$ cat src/rtl/quad_step_pkg.sv
// Shared phase-state encodings and transition classification for the quadrature decoder.
package quad_step_pkg;

   localparam logic [1:0] PH_00 = 2'b00;
   localparam logic [1:0] PH_01 = 2'b01;
   localparam logic [1:0] PH_11 = 2'b11;
   localparam logic [1:0] PH_10 = 2'b10;

   localparam int DEFAULT_CNT_W = 3;

   typedef enum logic [1:0] {
      TR_NONE    = 2'd0,
      TR_UP      = 2'd1,
      TR_DOWN    = 2'd2,
      TR_ILLEGAL = 2'd3
   } trans_e;

   // Forward order is 00->01->11->10->00; any single-bit move that is not forward is reverse.
   function automatic trans_e classify_trans(input logic [1:0] prev, input logic [1:0] cur);
      logic [1:0] fwd_next;
      trans_e     t;
      case (prev)
         PH_00:   fwd_next = PH_01;
         PH_01:   fwd_next = PH_11;
         PH_11:   fwd_next = PH_10;
         default: fwd_next = PH_00;
      endcase
      if (prev == cur)
         t = TR_NONE;
      else if ((prev ^ cur) == 2'b11)
         t = TR_ILLEGAL;
      else if (cur == fwd_next)
         t = TR_UP;
      else
         t = TR_DOWN;
      return t;
   endfunction

endpackage

$ cat src/rtl/quad_input_filter.sv
// Synchronizes the raw phase pair into clk and only passes a new 2-bit state once it has
// been stable for FILT_CYCLES consecutive samples.
module quad_input_filter #(
   parameter int SYNC_STAGES = 2,
   parameter int FILT_CYCLES = 2
) (
   input  logic       clk,
   input  logic       rst,
   input  logic [1:0] raw,
   output logic [1:0] filt
);
   import quad_step_pkg::*;

   localparam int FCNT_W = (FILT_CYCLES > 1) ? $clog2(FILT_CYCLES) : 1;

   logic [1:0]        r_sync [SYNC_STAGES];
   logic [1:0]        r_filt;
   logic [FCNT_W-1:0] r_fcnt;
   logic [1:0]        w_sync;

   assign w_sync = r_sync[SYNC_STAGES-1];
   assign filt   = r_filt;

   // NOTE: the synchronizer flops are reset too, so a phase pin held high at release is seen
   // as a fresh transition away from 00 rather than as an undefined start state.
   always_ff @(posedge clk or posedge rst) begin
      if (rst) begin
         for (int i = 0; i < SYNC_STAGES; i++) r_sync[i] <= PH_00;
      end else begin
         r_sync[0] <= raw;
         for (int i = 1; i < SYNC_STAGES; i++) r_sync[i] <= r_sync[i-1];
      end
   end

   always_ff @(posedge clk or posedge rst) begin
      if (rst) begin
         r_filt <= PH_00;
         r_fcnt <= '0;
      end else if (w_sync == r_filt) begin
         r_fcnt <= '0;
      end else if (r_fcnt == FCNT_W'(FILT_CYCLES - 1)) begin
         r_filt <= w_sync;
         r_fcnt <= '0;
      end else begin
         r_fcnt <= r_fcnt + FCNT_W'(1);
      end
   end

endmodule

$ cat src/rtl/quad_step_decoder.sv
// Quadrature receiver: filtered phase pair in, registered step/dir/pos/err out.
module quad_step_decoder
   import quad_step_pkg::*;
#(
   parameter int CNT_W       = DEFAULT_CNT_W,
   parameter int SYNC_STAGES = 2,
   parameter int FILT_CYCLES = 2
) (
   input  logic             clk,
   input  logic             rst,
   input  logic             a_in,
   input  logic             b_in,
   input  logic             clr_pos,
   input  logic             clr_err,
   output logic             step,
   output logic             dir,
   output logic [CNT_W-1:0] pos,
   output logic             err,
   output logic             err_sticky
);

   logic [1:0]       w_filt;
   trans_e           w_trans;
   logic [1:0]       r_filt_prev;
   logic             r_step;
   logic             r_dir;
   logic [CNT_W-1:0] r_pos;
   logic             r_err;
   logic             r_err_sticky;

   quad_input_filter #(
      .SYNC_STAGES(SYNC_STAGES),
      .FILT_CYCLES(FILT_CYCLES)
   ) u_filter (
      .clk (clk),
      .rst (rst),
      .raw ({a_in, b_in}),
      .filt(w_filt)
   );

   assign w_trans = classify_trans(r_filt_prev, w_filt);

   // NOTE: every piece of decoder state is assigned with <= so all of it samples the same
   // pre-edge filt/filt_prev pair, regardless of statement order.
   always_ff @(posedge clk or posedge rst) begin
      if (rst) begin
         r_filt_prev  <= PH_00;
         r_step       <= 1'b0;
         r_dir        <= 1'b1;
         r_pos        <= '0;
         r_err        <= 1'b0;
         r_err_sticky <= 1'b0;
      end else begin
         r_filt_prev <= w_filt;
         r_step      <= (w_trans == TR_UP) || (w_trans == TR_DOWN);
         r_err       <= (w_trans == TR_ILLEGAL);

         if (w_trans == TR_UP)
            r_dir <= 1'b1;
         else if (w_trans == TR_DOWN)
            r_dir <= 1'b0;

         // Clear beats a coincident step; step/dir above still report the motion.
         if (clr_pos)
            r_pos <= '0;
         else if (w_trans == TR_UP)
            r_pos <= r_pos + CNT_W'(1);
         else if (w_trans == TR_DOWN)
            r_pos <= r_pos - CNT_W'(1);

         if (clr_err)
            r_err_sticky <= 1'b0;
         else if (w_trans == TR_ILLEGAL)
            r_err_sticky <= 1'b1;
      end
   end

   assign step       = r_step;
   assign dir        = r_dir;
   assign pos        = r_pos;
   assign err        = r_err;
   assign err_sticky = r_err_sticky;

endmodule

$ cat config.mk
export PLATFORM = asap7
export DESIGN_NAME = quad_step_decoder
export DESIGN_NICKNAME = d
export VERILOG_FILES = /design/src/rtl/quad_step_pkg.sv /design/src/rtl/quad_input_filter.sv /design/src/rtl/quad_step_decoder.sv
export SDC_FILE = /design/constraint.sdc
export NUM_CORES = 1
export LEC_CHECK = 0
export BUFFER_PORTS_ARGS = -buffer_cell BUFx2_ASAP7_75t_R
export CORE_MARGIN = 2
export CORE_UTILIZATION = 30
export CORNER = BC
export DETAILED_ROUTE_END_ITERATION = 8
export MAX_ROUTING_LAYER = M5
export PLACE_DENSITY = 0.47
export SLEW_MARGIN = 10
export SYNTH_ARGS = -nofsm -noshare
export SYNTH_HDL_FRONTEND = slang
export SYNTH_SLANG_ARGS = --single-unit
$ cat constraint.sdc
# times in ps, capacitances in fF
create_clock -name clk -period 543 [get_ports clk]
set_input_delay 54.3 -clock clk [delete_from_list [all_inputs] [get_ports clk]]
set_output_delay 54.3 -clock clk [all_outputs]
set_load 1 [all_outputs]
==> results of run 1 <==
-- per-stage QoR --
| step | hold slack, ps | setup slack (ps) | cell area (µm²) | utilization |
|---|---|---|---|---|
| final | 18.4 | 330 | 13.4 | 0.409 |
| after global routing | 16.9 | 324 | 13.4 | 0.409 |
| after global placement | 31.6 | 336 | 13.0 | 0.397 |
| after CTS | 17.9 | 330 | 13.4 | 0.409 |
| after floorplan | 30.8 | 339 | 10.9 | - |
| after detailed placement | 32.0 | 333 | 13.0 | 0.397 |
-- how the worst max path moves through the flow --
| stage | start | cells after the start | end |
|---|---|---|---|
| 2_1_floorplan | u_filter.filt[0] | 7 | pos[2] |
| 3_3_place_gp | u_filter.filt[0] | 7 | pos[2] |
| 3_5_place_dp | u_filter.filt[0] | 7 | pos[2] |
| 4_1_cts | u_filter.filt[0] | 7 | pos[2] |
| 5_1_grt | u_filter.filt[0] | 7 | pos[2] |
| 6_report | u_filter.filt[0] | 7 | pos[2] |
-- power by group --
part,internal (mW),total (mW),leakage [nW],switching [mW]
combinational,0.0750,0.132,3.66,0.0575
sequential,0.0654,0.0810,1.86,0.0156
clock,0.0157,0.0302,0.283,0.0144
total,0.156,0.244,5.80,0.0875
-- worst max-delay path, cell delays in order, from the launching register on --
cell and delay, ps:
DFFASRHQNx1 60, XOR2x1 33, NAND2x1 20, FAx1 16, INVx1 14, AND3x2 25
OA21x2 17, OA21x2 14
-- kinds of logic after synthesis --
family,share of synthesized area
fa+ha+maj,0.0327
compound gates,0.0711
simple gates,0.0982
other cells,0.00427
xor+xnor,0.129
buf+inv,0.0725
flops,0.592
-- state kept, by name (all words and copies together), names as in the netlist --
name and count:
pos 3, r_filt_prev 2, u_filter.filt 2, u_filter.r_sync 2
u_filter.w_sync 2, dir 1, err 1, err_sticky 1
step 1, u_filter.r_fcnt 1
-- layout make-up --
cell class	count	area, µm²	share of cell area
sequential	16	6.07	0.453
clock buffer	4	0.394	0.0294
inverter	17	0.744	0.0555
tie	16	0.700	0.0522
timing repair buffer	12	0.875	0.0653
multi-input combinational	26	3.40	0.254
tap	42	1.22	0.0914
-- synth_stat cells, drive strengths merged --
library cell,number
NOR3,2
XNOR2,3
MAJ,1
AND3,1
FA,1
OA21,6
AND2,2
DFFASRHQN,16
INV,17
NAND2,4
TIEHI,1
OA211,1
XOR2,5
-- metal layers --
layer  vias to the layer above  GRT usage  wire, µm
M7                           -          -         0
M6                           0          -         0
M5                           0     0.0126         8
M4                           8     0.0169        20
M3                          26     0.0288        57
M2                         301     0.0448        61
M1                         213          -         -
==> reports/qor.txt, run 1 <==
period utilization: 0.392
most common cell after layout, fill and taps aside: INVx1
CP startpoint kind: flip-flop
root buf cell: BUFx2
Bufs on Longest Clock Path: 2
critical path type: reg2reg
Worst R2R End: pos[2]
most frequent cells in the layout: INVx1 (17), DFFASRHQNx1 (16), TIEHIx1 (16)
measured slew at the worst slew-check pin: 97.7 ps
fmax: 4.70 GHz
top-area cell type share of the netlist area: 0.592
Post-CTS Resized: 0
Ant. Diodes: 0
crit path max fanout: 5
share of layout cells above drive strength 1: 0.352
initial drt markers: 20
vias per cell: 4.12
Total Power: 0.244 mW
Ys Warns: 1
hold buffers post-CTS: 0
# DRC: 0
# IOs: 13
Critical Path RT: 563 ps
Slew Limit Fails: 0
Hold Crit Endpoint: u_filter.r_sync[2]
largest net degree at the start of global routing: 17
top post-synthesis cells by area: DFFASRHQNx1 (59%), INVx1 (7.3%), XOR2x2 (6.3%), OA21x2 (6.0%), NAND2x1 (3.4%)
worst vdd ir: 5.93 mV
number of max-cap violations: 0
core box area: 32.8 µm²
final layout net count: 99
Final Wtd Congestion: 0.514
Seq cells post-synth: 16
Fin. Hold Viols: 0
r2r setup slk: 330 ps
row count: 21
total clock sinks: 16
total iterations of the first detailed-routing run: 2
chip height: 9.85 µm
Yosys top cell by area: DFFASRHQNx1
area grow syn2layout: 30.7%
port bufs: 12
average size of a mapped cell: 0.171 µm²
RSZ-0062 raised after global routing: false
die width: 9.85 µm
Post CTS Setup Buffer Count: 0
WL final: 147 µm
setup violators final: 0
clock skew: 2.08 ps
Crit path arrival time: 233 ps
clock latency on the worst-skew pair: 32 ps
antenna-violating nets left: 0
PwrDens: 18200 nW/µm²
Setup TNS: 0 ps
Post-Layout Cell Count: 133
outcome: completed
first-pass GRT wire length: 250 µm
Synth Instances: 60
Hold Crit Start: b_in
Critical R2R Launch: u_filter.filt[0]
Overall Global Routing Usage: 0.0266
worst hold stages: 1
area of the mapped netlist: 10.3 µm²
dpl hpwl: 116 µm
vias in the first global route: 523
vias: 548
Yosys cell types: 16
crit path time final: 213 ps
sequential share of the synthesized area: 0.592
depth of the worst register-to-register path: 7
fillers: 172
grt total ovfl: 0
Setup crit end kind: flip-flop
Hold Path Class: in2reg
Initial Util: 0.313
CTS H-Tree Depth: 1
CTS clk-pin slew, worst paths: 21 ps
CTS tree: built
DR WL/cell: 1.11 µm
placed insts: 129
CTS Buf Count: 3
full die area: 96.9 µm²
Leakage: 5.80 nW
Slew HR: 0.695
(Power assumes the default switching activity.)
==> run 2, diff against run 1 <==
Clock period 543 ps to 200 ps, I/O delays scaled along.
==> reports/qor.txt, run 2 (synthesis gave the netlist of run 1 again) <==
clock latency on the worst-skew pair: 32 ps
CP delay by family, top: flip-flops
total iterations of the first detailed-routing run: 2
grt total ovfl: 0
worst vdd ir: 15.6 mV
hold buffers post-CTS: 5
row count: 21
Setup crit end kind: flip-flop
# DRC: 0
vias: 577
r2r setup slk: 14 ps
Worst path max stage delay: 51 ps
Slew Limit Fails: 0
# IOs: 13
post-place setup slack: 16.8 ps
chip height: 9.85 µm
DR WL/cell: 1.10 µm
critical path type: reg2reg
final layout net count: 108
Critical Path RT: 219 ps
Crit path arrival time: 205 ps
antenna-violating nets left: 0
max reg flops: 3
GR peak layer: M2
Bufs on Longest Clock Path: 2
crit path time final: 186 ps
full die area: 96.9 µm²
Overall Global Routing Usage: 0.0288
vias per cell: 4.06
RSZ-0062 raised after global routing: false
initial drt markers: 6
CTS Buf Count: 3
total clock sinks: 16
CTS tree: built
placed insts: 133
measured slew at the worst slew-check pin: 99.6 ps
Post CTS Setup Buffer Count: 0
GRT M4 Usage: 0.0157
Post-Layout Cell Count: 142
WL final: 156 µm
most common cell after layout, fill and taps aside: BUFx2
core box area: 32.8 µm²
die width: 9.85 µm
largest net degree at the start of global routing: 17
period utilization: 0.929
CTS clk-pin slew, worst paths: 21 ps
Post-CTS Resized: 0
fmax: 5.38 GHz
clock skew: 2.15 ps
CP most frequent cell: OA21x2
Setup TNS: 0 ps
final hold slack: 6.12 ps
Ant. Diodes: 0
CP startpoint kind: flip-flop
setup violators final: 0
crit-path cells: XOR2x1 -> NAND2x1 -> FAx1 -> INVx1 -> AND3x2 -> OA21x2 -> OA21x2
fin worst setup slack: 14.2 ps
Total Power: 0.697 mW
Hold Path Class: in2async
Leakage: 6.28 nW
first-pass GRT wire length: 267 µm
number of max-cap violations: 0
Crit path buffers/inverters: 1
M3 Use GR: 0.0401
share of layout cells above drive strength 1: 0.410
CTS H-Tree Depth: 1
Fin. Hold Viols: 0
dpl hpwl: 127 µm
outcome: completed
area grow syn2layout: 37.7%
M2 Use GR: 0.0407
PwrDens: 49400 nW/µm²
vias in the first global route: 591
crit path max fanout: 2
Final Wtd Congestion: 0.534
most frequent cells in the layout: BUFx2 (20), INVx1 (17), DFFASRHQNx1 (16), TIEHIx1 (16), OA21x2 (6)
port bufs: 12
Slew HR: 0.689
Initial Util: 0.313
Worst path slowest cell: DFFASRHQNx1
root buf cell: BUFx2
-- run 2: cell count changes in the layout (fill, tap and decap cells not counted), sizes merged --
cell,delta
BUF,+9
-- run 2: through the flow --
step,area [µm²],util
after global routing,14.1,0.431
after detailed placement,13.4,0.408
final,14.1,0.431
after CTS,14.1,0.431
after global placement,13.4,0.408
after floorplan,10.9,-
-- run 2: final cells by class --
| cell class | instances | area, µm² |
|---|---|---|
| tap | 42 | 1.22 |
| timing repair buffer | 21 | 1.59 |
| inverter | 17 | 0.744 |
| sequential | 16 | 6.07 |
| tie | 16 | 0.700 |
| clock buffer | 4 | 0.394 |
| fill | 191 | 18.6 |
| multi-input combinational | 26 | 3.40 |
-- run 2: metal layers --
metal  share of wire  up-vias  routed length, µm
M4              0.11        8                 17
M3              0.46       20                 71
M2              0.37      319                 58
M1                 -      230                  -
M7                 0        -                  0
M5             0.064        0                 10
M6                 0        0                  0
-- run 2: final timing paths --
kind                                          from            endpoint  cells after the start
min in group clk                           clr_pos              pos[2]                      3
worst max-delay path                r_filt_prev[1]              pos[2]                      7
worst max register to register      r_filt_prev[1]              pos[2]                      7
worst min-delay path                           rst              pos[0]                      2
max in group asynchronous                      rst                 dir                      2
worst min register to register  u_filter.r_sync[3]  u_filter.w_sync[1]                      1
-- run 2: report_power, final --
part / internal (mW) / switching (mW)
Sequential: 0.178 / 0.0332
Clock: 0.0427 / 0.0380
Combinational: 0.233 / 0.173
Total: 0.453 / 0.244
-- run 2: worst register-to-register path, stage delays in order, from the launching register on --
cell	delay, ps
DFFASRHQNx1	51
XOR2x1	25
NAND2x1	13
FAx1	15
INVx1	14
AND3x2	25
OA21x2	17
OA21x2	14
